**src/rtl/pulse_detect.sv**
```systemverilog
// Magnitude-threshold pulse detector on strobed I/Q samples with width qualification and holdoff.
// Define PULSE_DETECT_PEAK_EN to build peak tracking; otherwise pulse_peak is tied to 0.
//
// state     | meaning
// S_IDLE    | waiting for a sample at or above threshold
// S_ABOVE   | inside a pulse, accumulating width (and peak)
// S_HOLDOFF | ignoring HOLDOFF samples after a qualified detection
module pulse_detect #(
  parameter int BIT_WIDTH = 16,
  parameter int CNT_WIDTH = 16,
  parameter int HOLDOFF   = 8
) (
  input  logic                        clock,
  input  logic                        reset,
  input  logic                        enable,
  input  logic                        strobe_in,
  input  logic signed [BIT_WIDTH-1:0] i_in,
  input  logic signed [BIT_WIDTH-1:0] q_in,
  input  logic        [BIT_WIDTH:0]   threshold,
  input  logic        [CNT_WIDTH-1:0] min_width,
  output logic                        detect,
  output logic        [CNT_WIDTH-1:0] pulse_width,
  output logic        [BIT_WIDTH:0]   pulse_peak,
  output logic        [CNT_WIDTH-1:0] timestamp,
  output logic                        busy
);

  localparam int HW = (HOLDOFF < 2) ? 1 : $clog2(HOLDOFF + 1);
  localparam logic [BIT_WIDTH:0]   MAG_ONE   = 1;
  localparam logic [CNT_WIDTH-1:0] CNT_ONE   = 1;
  localparam logic [HW-1:0]        HOLD_ONE  = 1;
  localparam logic [HW-1:0]        HOLD_LOAD = HW'(HOLDOFF);

  typedef enum logic [1:0] {S_IDLE, S_ABOVE, S_HOLDOFF} state_t;

  state_t               state;
  logic [BIT_WIDTH:0]   i_ext, q_ext, i_abs, q_abs;
  logic [BIT_WIDTH:0]   mag;
  logic                 mag_valid;
  logic [CNT_WIDTH-1:0] mag_ts;
  logic [CNT_WIDTH-1:0] sample_cnt;
  logic [CNT_WIDTH-1:0] width;
  logic [CNT_WIDTH-1:0] start_ts;
  logic [CNT_WIDTH-1:0] min_eff;
  logic [HW-1:0]        hold_cnt;
  logic                 above;

  // One extra bit so that the most negative input has a representable magnitude.
  assign i_ext   = {i_in[BIT_WIDTH-1], i_in};
  assign q_ext   = {q_in[BIT_WIDTH-1], q_in};
  assign i_abs   = i_in[BIT_WIDTH-1] ? (~i_ext + MAG_ONE) : i_ext;
  assign q_abs   = q_in[BIT_WIDTH-1] ? (~q_ext + MAG_ONE) : q_ext;
  assign above   = (mag >= threshold);
  assign min_eff = (min_width == '0) ? CNT_ONE : min_width;

  always_ff @(posedge clock) begin
    if (reset) begin
      mag        <= '0;
      mag_valid  <= 1'b0;
      mag_ts     <= '0;
      sample_cnt <= '0;
    end else begin
      mag_valid <= strobe_in;
      if (strobe_in) begin
        mag        <= i_abs + q_abs;
        mag_ts     <= sample_cnt;
        sample_cnt <= sample_cnt + CNT_ONE;
      end
    end
  end

  always_ff @(posedge clock) begin
    if (reset) begin
      state       <= S_IDLE;
      busy        <= 1'b0;
      detect      <= 1'b0;
      width       <= '0;
      start_ts    <= '0;
      hold_cnt    <= '0;
      pulse_width <= '0;
      timestamp   <= '0;
    end else begin
      detect <= 1'b0;
      if (!enable) begin
        state <= S_IDLE;
        busy  <= 1'b0;
      end else if (mag_valid) begin
        case (state)
          S_IDLE: begin
            if (above) begin
              state    <= S_ABOVE;
              busy     <= 1'b1;
              width    <= CNT_ONE;
              start_ts <= mag_ts;
            end
          end
          S_ABOVE: begin
            if (above) begin
              if (width != '1) width <= width + CNT_ONE;
            end else if (width >= min_eff) begin
              state       <= S_HOLDOFF;
              hold_cnt    <= HOLD_LOAD;
              detect      <= 1'b1;
              pulse_width <= width;
              timestamp   <= start_ts;
            end else begin
              state <= S_IDLE;
              busy  <= 1'b0;
            end
          end
          S_HOLDOFF: begin
            // A load of 0 behaves like 1: leave on the first holdoff sample.
            if (hold_cnt <= HOLD_ONE) begin
              state <= S_IDLE;
              busy  <= 1'b0;
            end else begin
              hold_cnt <= hold_cnt - HOLD_ONE;
            end
          end
          default: begin
            state <= S_IDLE;
            busy  <= 1'b0;
          end
        endcase
      end
    end
  end

`ifdef PULSE_DETECT_PEAK_EN
  logic [BIT_WIDTH:0] peak;

  always_ff @(posedge clock) begin
    if (reset) begin
      peak       <= '0;
      pulse_peak <= '0;
    end else if (enable && mag_valid) begin
      if (state == S_IDLE && above) begin
        peak <= mag;
      end else if (state == S_ABOVE) begin
        if (above) begin
          if (mag > peak) peak <= mag;
        end else if (width >= min_eff) begin
          pulse_peak <= peak;
        end
      end
    end
  end
`else
  assign pulse_peak = '0;
`endif

endmodule

```
**config.mk**
```make
export PLATFORM = ihp-sg13g2
export DESIGN_NAME = pulse_detect
export DESIGN_NICKNAME = d
export VERILOG_FILES = /design/src/rtl/pulse_detect.sv
export SDC_FILE = /design/constraint.sdc
export NUM_CORES = 1
export LEC_CHECK = 0
export BUFFER_PORTS_ARGS = -buffer_cell sg13g2_buf_1
export CORE_UTILIZATION = 59
export CTS_CLUSTER_SIZE = 4
export DETAILED_ROUTE_END_ITERATION = 8
export HOLD_SLACK_MARGIN = 0.03
export PLACE_DENSITY = 0.84
export SLEW_MARGIN = 20
export SYNTH_ARGS = -nofsm -noshare
export SYNTH_HDL_FRONTEND = slang
export SYNTH_SLANG_ARGS = --single-unit
```
**constraint.sdc**
```tcl
create_clock -name clock -period 2.6 [get_ports clock]
set_input_delay 0.39 -clock clock [delete_from_list [all_inputs] [get_ports clock]]
set_output_delay 0.39 -clock clock [all_outputs]
set_load 0.005 [all_outputs]
```
Yosys cells after proc, flatten, opt, wreduce, memory -nomap -nowiden
Index checks and enable logic that the tools add are counted.

Input port bits: 69. Bits in registers: 122. Output and inout bits: 51. Word-level logic and storage cells: 72.

Muxes and demuxes: 22. Eq/ne operators: 11. Reduce and logical (&&, ||, !) cells: 12. Add/subtract/negate cells: 6. Bitwise gates (word level): 6. Order comparisons: 3.

Operator list (count): $mux W16 (4); $add A17 B1 Y17 const B (2); $mux W17 (2); $not A17 Y17 (2); $add A16 B1 Y16 const B (2); $pmux W16 S2 (1); $add A17 B17 Y17 (1); $ge A17 B17 Y1 (1); $ge A16 B16 Y1 (1); $logic_not A16 Y1 (1); $ne A16 B16 Y1 const B (1); $ne A2 B2 Y1 const B (8); $mux W4 (3); $reduce_and A6 Y1 (2); $reduce_and A5 Y1 (2); $mux W2 (4); $pmux W4 S2 (1); $reduce_and A4 Y1 (2); $pmux W2 S3 (1); $mux W1 (5); $reduce_or A5 Y1 (1); $le A4 B1 Y1 const B (1); $not A1 Y1 (4); $reduce_bool A2 Y1 (2); other kinds (6) (6).

Logic depth before layout (Yosys ltp)
Gate-level depths: netlist (run 1).

Word-level depth: 6. Depth in mapped cells: 15. Gate-level depth less buffers: 11.

Worst setup path after synthesis (run 1)
No wires, ideal clock.

Path type: input -> register. Start point: input i_in[1]. End point: register mag[14]. Path slack: 0.452 ns. Cell stages on the path: 14. Arrival time: 2.029 ns. Buffers on the path: 3. Setup time: 0.119 ns. Data required time: 2.481 ns. Path through: buf_4 or4_1 buf_2 o21ai_1 xor2_1 buf_2 nor4_1 nor4_1 a21oi_1 a221oi_1 nand4_1 and4_2 or3_1 nand3_1.

Cells in the longest elaborated chain, start to end: 4.

RTL lines: start: declaration (line 17) `input logic signed [BIT_WIDTH-1:0] i_in,`; $not A17 Y17 (line 51) `assign i_abs = i_in[BIT_WIDTH-1] ? (~i_ext + MAG_ONE) : i_ext;`; $add A17 B1 Y17 (line 51); $mux W17 (*) (line 51); $add A17 B17 Y17 (*) (line 65) `mag <= i_abs + q_abs;`; end signal: assignment (line 65); end: declaration (line 38) `logic [BIT_WIDTH:0] mag;`.

Every way passes the cells marked *; elsewhere a longest branch is shown, timed or not. A chain may end at the register's enable or synchronous reset.

Worst setup path in the final report (run 1)
Start point: register width[0]. End point: register timestamp[11].

Cells in the longest elaborated chain, start to end: 2.

RTL lines: start: declaration (line 42) `logic [CNT_WIDTH-1:0] width;`; start signal: assignment (line 99) `if (width != '1) width <= width + CNT_ONE;`; $ge A16 B16 Y1 (line 100) `end else if (width >= min_eff) begin`; $reduce_and A5 Y1 (no line); end signal: assignment (line 105) `timestamp <= start_ts;`; end: declaration (line 24) `output logic [CNT_WIDTH-1:0] timestamp,`.

No other way between the ends.

==> reports/metrics.yaml, run 1 <==
clk_path_buf_depth: 3
r2r_start: "width[0]"
grt_first_pass_wirelength_um: 45700
grt_max_degree: 17
total_leakage_power_nw: 523
drv_fanout: 1
path_max_fanout: 8
yosys_warnings: 1
synth_seq_cells: 122
cts_buffers: 49
syn_avg_cell_area_um2: 14.3
tightest_slew_ns: 0.344
tapCellCount: 0
grt_antenna_before_repair: 0
start_util: 0.598
rsz0062_at_grt: "no"
drive_above_1_share: 0.0470
finalClockSkew_ns: 0.00924
period_share: 0.875
cts_resized: 0
vias: 7369
holdBufCountCts: 0
max_clock_freq_mhz: 439
cp_cell_sequence: "nor4_1, nand3_1, nor2_1, o21ai_1, a221oi_1, o21ai_1, a22oi_1, o21ai_1, nand3_1, buf_4, buf_1, mux2_1, and2_1"
nets: 1341
fin_util: 0.722
power_density_nw_per_um2: 322
slew_headroom: 0.863
cp.required_ns: 2.84
grt.total_usage: 0.104
synth.distinct_cells: 36
finalSetupViolCount: 0
cp_common_cell: "o21ai_1"
crit_path_start_kind: "register"
ios: 120
cp-end-kind: "register"
clock_latency_ns: 0.36
wirelength_metal2_um: 15200
crit_type: "reg2reg"
n_antenna_cell: 0
place_congestion: 0.542
seq_area_frac_synth: 0.413
holdCritPathClass: "reg2reg"
mappedNetlistArea_um2: 14500
fin_area_um2: 17500
cts.sinks: 122
clk_pin_slew_ns: 0.03
synthToLayoutAreaGrowth_pct: 20.8
peakVddDrop_uv: 3990
crit_family: "simple AND/OR/NAND/NOR gates"
wl_per_cell_um: 22.2
worstHoldStart: "mag_ts[1]"
core_um2: 24200
drv_cap: 0
die_x_um: 192
h-tree-depth: 5
clock-root-buffer: "buf_8"
multiInputGateArea_um2: 7430
io_buffer_count: 102
die_y_um: 192
slowest_stage: "dfrbpq_1"
grt_pass1_vias: 7237
synthCells: 1010
cts_tree: "done"
critical_path.max_stage_delay_ns: 0.25
regArea_um2: 5980
drt_iter0_drc: 501
fillCellCount: 1106
tns_ns: 0
hold_viol_final: 0
rows: 41
min_period_ns: 2.28
cp.arrival_ns: 2.52
metal3_length_um: 11900
violations: "fanout limit"
ant_nets: 0
drv_slew: 0
outcome: "finished with violations"
wirelength_um: 28300
routed_via_density: 5.78
dpl_cell_area_um2: 15900
route.metal4.wl_um: 1200
die_area_um2: 36700
crit_start: "width[0]"
grt.overflow.total: 0
drt_pass1_iterations: 5
cts_setup_buffers: 0
critPathBufInv: 2
drcViolationCount: 0
hpwlAfterDp_um: 20600
-- synthesized netlist by cell type, drive strengths merged --
library cell	instances	area share
a21o	8	0.0070
a21oi	92	0.058
a221oi	8	0.0080
a22oi	18	0.014
and2	49	0.031
and3	4	0.0035
and4	4	0.0041
buf	99	0.055
dfrbpq	122	0.41
inv	44	0.017
mux2	34	0.043
nand2	97	0.049
nand2b	47	0.029
nand3	32	0.020
nand3b	3	0.0026
nand4	15	0.011
nor2	69	0.035
nor2b	31	0.019
nor3	26	0.017
nor4	20	0.016
o21ai	92	0.058
or2	10	0.0063
or3	11	0.0097
or4	6	0.0060
tiehi	1	0.00050
tielo	1	0.00050
xnor2	42	0.042
xor2	25	0.025
-- placed cells by master, fill, tap and decap left out, types with 31 or more instances in the layout --
master	n
inv_1	49
a21oi_1	91
tiehi	122
nand2_1	97
buf_8	33
nand2b_1	47
dfrbpq_1	122
nand3_1	32
and2_1	49
mux2_1	34
buf_1	167
nor2b_1	31
nor2_1	69
xnor2_1	42
o21ai_1	92
-- flip-flops by register name, summed over array words and instances, names as in the netlist --
| name | cells |
|---|---|
| sample_cnt | 16 |
| mag | 17 |
| width | 16 |
| start_ts | 16 |
| detect | 1 |
| hold_cnt | 4 |
| timestamp | 16 |
| state | 2 |
| mag_valid | 1 |
| pulse_width | 16 |
| mag_ts | 16 |
| busy | 1 |
-- worst paths after layout --
kind	to	slack, ns	depth (start not counted)
worst max-delay path	timestamp[11]	0.32	13
worst min-delay path	start_ts[1]	0.29	2
worst max register to register	timestamp[11]	0.32	13
worst min register to register	start_ts[1]	0.29	2
-- metal layers --
metal   GRT usage  part of all wire  up-vias
Metal5          0                 0        -
Metal4   0.000122             0.042        0
Metal3      0.151              0.42      237
Metal2      0.280              0.54     3255
Metal1          -                 -     3877
-- worst reg2reg max path, stage delays in order, from the launching register on --
cell      delay, ns
dfrbpq_1       0.25
nor4_1         0.19
nand3_1        0.13
nor2_1         0.13
o21ai_1        0.09
a221oi_1       0.15
o21ai_1        0.12
a22oi_1        0.10
o21ai_1        0.14
nand3_1        0.16
buf_4          0.17
buf_1          0.22
mux2_1         0.21
and2_1         0.09
-- logic make-up after synthesis --
kind of cell,count (synthesis),share of synthesized area
flip-flops,122,0.413
multiplexers,34,0.0427
AO/OA/AOI/OAI,218,0.144
XOR/XNOR,67,0.0673
buffers and inverters,143,0.0720
other,2,0.00100
AND/OR/NAND/NOR,424,0.259
-- per-stage QoR --
step | worst slack (ns) | hold slack [ns] | power, mW | instances
5_1_grt | 0.169 | 0.299 | 5.80 | 1276
2_1_floorplan | 0.452 | 0.274 | 2.98 | 1147
3_5_place_dp | 0.0662 | 0.290 | 3.07 | 1221
6_report | 0.324 | 0.288 | 5.63 | 1276
3_3_place_gp | 0.180 | 0.279 | 3.06 | 1221
4_1_cts | 0.372 | 0.276 | 5.63 | 1276
-- cell type report --
type / instances / area share
flip-flops and latches: 122 / 0.342
tie cells: 139 / 0.0578
repair buffers: 173 / 0.0728
clock buffers: 49 / 0.0861
inverters: 44 / 0.0138
clock inverters: 6 / 0.00187
multi-input cells: 743 / 0.425
-- power breakdown --
group          internal [mW]  total [mW]  switching [mW]
clock network           1.83        2.56           0.738
registers               2.59        2.61          0.0154
logic                  0.186       0.454           0.268
Power figures use the tool's default switching activity.
==> inputs of run 2 (changes only) <==
--- a/config.mk
+++ b/config.mk
@@ -10,6 +10,7 @@
 export CTS_CLUSTER_SIZE = 4
 export DETAILED_ROUTE_END_ITERATION = 8
 export HOLD_SLACK_MARGIN = 0.03
+export MAX_ROUTING_LAYER = Metal4
 export PLACE_DENSITY = 0.84
 export SLEW_MARGIN = 20
 export SYNTH_ARGS = -nofsm -noshare
==> run 2 against run 1 <==
Against the previous run: the flow still finishes with violations (fanout limit); global-route usage is 4.0 points higher; highest routed layer unchanged; cell area stayed put; clock skew hardly changed; critical path depth stayed put; power hardly changed.
==> reports/metrics.yaml, run 2 (synthesized netlist as in run 1, its figures left out) <==
dpl_cell_area_um2: 15900
place_inst: 1221
largest_register_ffs: 17
holdCritPathClass: "in2reg"
nets: 1341
grt.overflow.total: 0
n_antenna_cell: 0
path_max_fanout: 8
wl_per_cell_um: 22.2
setup_ws_ns: 0.331
drive_above_1_share: 0.0470
vias: 7370
cts_buffers: 49
h-tree-depth: 5
cp_cell_sequence: "nand2b_1, o21ai_1, a22oi_1, o21ai_1, a221oi_1, o21ai_1, a22oi_1, o21ai_1, nand3_1, buf_4, buf_1, mux2_1, and2_1"
layout_common_cells: "buf_1 (167), dfrbpq_1 (122), tiehi (122)"
slowest_stage: "dfrbpq_1"
die_area_um2: 36700
crit_type: "reg2reg"
critical_path.max_stage_delay_ns: 0.28
cts_resized: 0
core_um2: 24200
outcome: "finished with violations"
drt_iter0_drc: 452
tapCellCount: 0
timing.reg2reg.setup_slack_ns: 0.33
clock-root-buffer: "buf_8"
rows: 41
power_density_nw_per_um2: 322
grt_pass1_vias: 7275
clock_latency_ns: 0.37
holdBufCountCts: 0
violations: "fanout limit"
drv_cap: 0
peakVddDrop_uv: 4020
die_y_um: 192
clk_path_buf_depth: 3
ios: 120
drv_fanout: 1
wirelength_um: 28300
post-place-ws_ns: 0.0662
cp.arrival_ns: 2.51
period_share: 0.873
finalClockSkew_ns: 0.00922
total_leakage_power_nw: 523
place_congestion: 0.679
grt.total_usage: 0.144
rsz0062_at_grt: "no"
tns_ns: 0
drv_slew: 0
whs_ns: 0.285
start_util: 0.598
drt_pass1_iterations: 5
fin_util: 0.722
tightest_slew_ns: 0.349
io_buffer_count: 102
drcViolationCount: 0
hpwlAfterDp_um: 20600
grt_max_degree: 17
routed_via_density: 5.78
ant_nets: 0
cts.sinks: 122
final_common_cell: "buf_1"
grt_first_pass_wirelength_um: 45800
p_total_mw: 5.63
max_clock_freq_mhz: 441
finalSetupViolCount: 0
min_period_ns: 2.27
synthToLayoutAreaGrowth_pct: 20.8
hold_viol_final: 0
regMostFlops: "mag"
crit_path_start_kind: "register"
cp-end-kind: "register"
clk_pin_slew_ns: 0.03
cp.required_ns: 2.84
cts_tree: "done"
grt_antenna_before_repair: 0
slew_headroom: 0.861
cts_setup_buffers: 0
fillCellCount: 1106
fin_area_um2: 17500
layout.cells.non_filler: 1276
die_x_um: 192
cp_common_cell: "o21ai_1"
-- run 2: cell counts in the layout (fill, tap and decap cells not counted) --
No cell type changed its count.
-- run 2: worst paths after layout --
kind	endpoint	start	cells past startpoint
setup / recovery	timestamp[6]	width[1]	13
hold reg to reg	start_ts[1]	mag_ts[1]	2
setup reg to reg	timestamp[6]	width[1]	13
hold / removal	mag[8]	reset	2
-- run 2: report_power, final --
part,switching [mW],internal [mW]
combinational,0.269,0.186
clock,0.738,1.83
sequential,0.0154,2.59
total,1.02,4.61
-- run 2: layout make-up --
type,count,area [um^2],area share
clock buffer,49,1500,0.0861
clock inverter,6,32.7,0.00187
inverter,44,241,0.0138
multi-input combinational,743,7430,0.425
sequential,122,5980,0.342
tie,139,1010,0.0578
timing repair buffer,173,1270,0.0728
-- run 2: critical path: cells and delay by family (launching register included) --
kind,cells,cell delay (ns)
buf+inv,2,0.35
mux,1,0.18
simple gates,3,0.52
compound gates,7,0.81
flops,1,0.28
-- run 2: layer usage --
layer | track usage | routed length [um] | part of all wire
Metal5 | - | 0 | 0
Metal4 | 0.000122 | 963 | 0.034
Metal2 | 0.280 | 15500 | 0.55
Metal3 | 0.151 | 11900 | 0.42
==> inputs of run 3 (changes only) <==
--- a/config.mk
+++ b/config.mk
@@ -6,12 +6,14 @@
 export NUM_CORES = 1
 export LEC_CHECK = 0
 export BUFFER_PORTS_ARGS = -buffer_cell sg13g2_buf_1
+export CORE_ASPECT_RATIO = 0.75
 export CORE_UTILIZATION = 59
 export CTS_CLUSTER_SIZE = 4
 export DETAILED_ROUTE_END_ITERATION = 8
 export HOLD_SLACK_MARGIN = 0.03
 export MAX_ROUTING_LAYER = Metal4
 export PLACE_DENSITY = 0.84
+export SKIP_CTS_REPAIR_TIMING = 1
 export SLEW_MARGIN = 20
 export SYNTH_ARGS = -nofsm -noshare
 export SYNTH_HDL_FRONTEND = slang
==> run 3 against run 2 <==
Against the previous run: the run still ends with fanout limit unresolved; die area is 0.31% higher; worst hold slack improved by 0.0049 ns; cell area hardly changed; cell count hardly changed; register-to-register slack better by 0.02 ns; sequential cell count unchanged; via count down 0.72%; clock skew is 0.0040 ns higher; sequential share of layout area barely moved; first-iteration DRC count is 15% higher; maximum frequency about the same; clock power about the same; largest power group unchanged.
==> reports/metrics.yaml, run 3 (synthesized netlist as in run 1, its figures left out) <==
grt_max_degree: 17
layout_common_cells: "buf_1 (171), dfrbpq_1 (122), tiehi (122)"
final_common_cell: "buf_1"
clock_latency_ns: 0.37
fillCellCount: 1108
ios: 120
cp.arrival_ns: 2.52
cts_buffers: 49
whs_ns: 0.290
hpwlAfterDp_um: 21300
vias: 7317
multiInputGateArea_um2: 7430
holdCritPathClass: "in2reg"
clk_pin_slew_ns: 0.02
fin_util: 0.731
hold_viol_final: 0
crit_type: "in2reg"
switching_share: 0.180
tightest_slew_ns: 0.329
cts_tree: "done"
drv_cap: 0
grt_pass1_vias: 7362
grt_first_pass_wirelength_um: 45600
violations: "fanout limit"
post-place-ws_ns: 0.0187
crit_path_start_kind: "input pin"
clk_path_buf_depth: 3
routed_via_density: 5.73
die_y_um: 171
ant_nets: 0
combPwrFrac: 0.082
regArea_um2: 5980
rows: 35
rsz0062_at_grt: "no"
min_period_ns: 2.27
max_clock_freq_mhz: 441
drcViolationCount: 0
drv_slew: 0
io_buffer_count: 102
largest_register_ffs: 17
die_x_um: 216
cts.sinks: 122
finalClockSkew_ns: 0.0132
tapCellCount: 0
power.internal_mw: 4.61
wirelength_um: 28100
finalSetupViolCount: 0
synthToLayoutAreaGrowth_pct: 20.7
power_density_nw_per_um2: 322
grt_antenna_before_repair: 0
start_util: 0.606
grt.overflow.total: 0
drive_above_1_share: 0.0446
cp.required_ns: 2.85
grt.total_usage: 0.142
tns_ns: 0
clock_power_share: 0.454
total_leakage_power_nw: 502
drt_iter0_drc: 522
regMostFlops: "mag"
core_um2: 23900
path_max_fanout: 8
slew_headroom: 0.869
place_congestion: 0.576
die_area_um2: 36800
drt_pass1_iterations: 5
cp-end-kind: "register"
n_antenna_cell: 0
nets: 1342
peakVddDrop_uv: 10100
wl_per_cell_um: 22.0
drv_fanout: 1
seqPwrFrac: 0.465
h-tree-depth: 5
setup_ws_ns: 0.331
period_share: 0.873
p_sw_mw: 1.01
clock-root-buffer: "buf_8"
outcome: "finished with violations"
## run 3: cell count changes in the layout (fill, tap and decap cells not counted)
cell   change
buf_4      -1
buf_1      +4
buf_2      -2
## run 3: worst max-delay path: stages
cell,delay (ns)
buf_1,0.11
or4_1,0.32
o21ai_1,0.13
xor2_1,0.31
nor4_1,0.12
nor4_1,0.27
a21oi_1,0.12
a221oi_1,0.24
nand4_1,0.18
and4_2,0.15
or3_1,0.15
nand3_1,0.03
## run 3: cell type report
class / count / area share
clock buffer: 49 / 0.0862
clock inverter: 6 / 0.00187
inverter: 44 / 0.0138
multi-input combinational: 743 / 0.425
sequential: 122 / 0.342
tie: 139 / 0.0578
timing repair buffer: 174 / 0.0726
## run 3: power by group through the flow
stage	clock, mW	sequential (mW)	combinational (mW)
2_1_floorplan	0	2.62	0.357
3_3_place_gp	0	2.63	0.434
3_5_place_dp	0	2.63	0.446
4_1_cts	2.57	2.61	0.449
5_1_grt	2.67	2.61	0.518
6_report	2.55	2.61	0.460
## run 3: final timing paths
| check | startpoint | end | slack [ns] | cells after the start |
|---|---|---|---|---|
| max | i_in[1] | mag[14] | 0.33 | 12 |
| min | enable | state[0] | 0.29 | 3 |
| max reg2reg | width[0] | timestamp[14] | 0.35 | 13 |
| min reg2reg | mag_ts[3] | start_ts[3] | 0.29 | 2 |
## run 3: per-stage QoR
stage | area (um^2) | total power [mW] | instances
floorplan | 15500 | 2.98 | 1147
global placement | 15900 | 3.06 | 1222
detailed placement | 15900 | 3.08 | 1222
CTS | 17500 | 5.63 | 1277
global route | 17500 | 5.80 | 1277
finish | 17500 | 5.62 | 1277
## run 3: layer usage
layer / up-vias / global-route usage / wire, um
Metal1: 3884 / - / -
Metal2: 3201 / 0.270 / 15600
Metal3: 232 / 0.151 / 11400
Metal4: 0 / 0.00192 / 1210
Metal5: - / - / 0
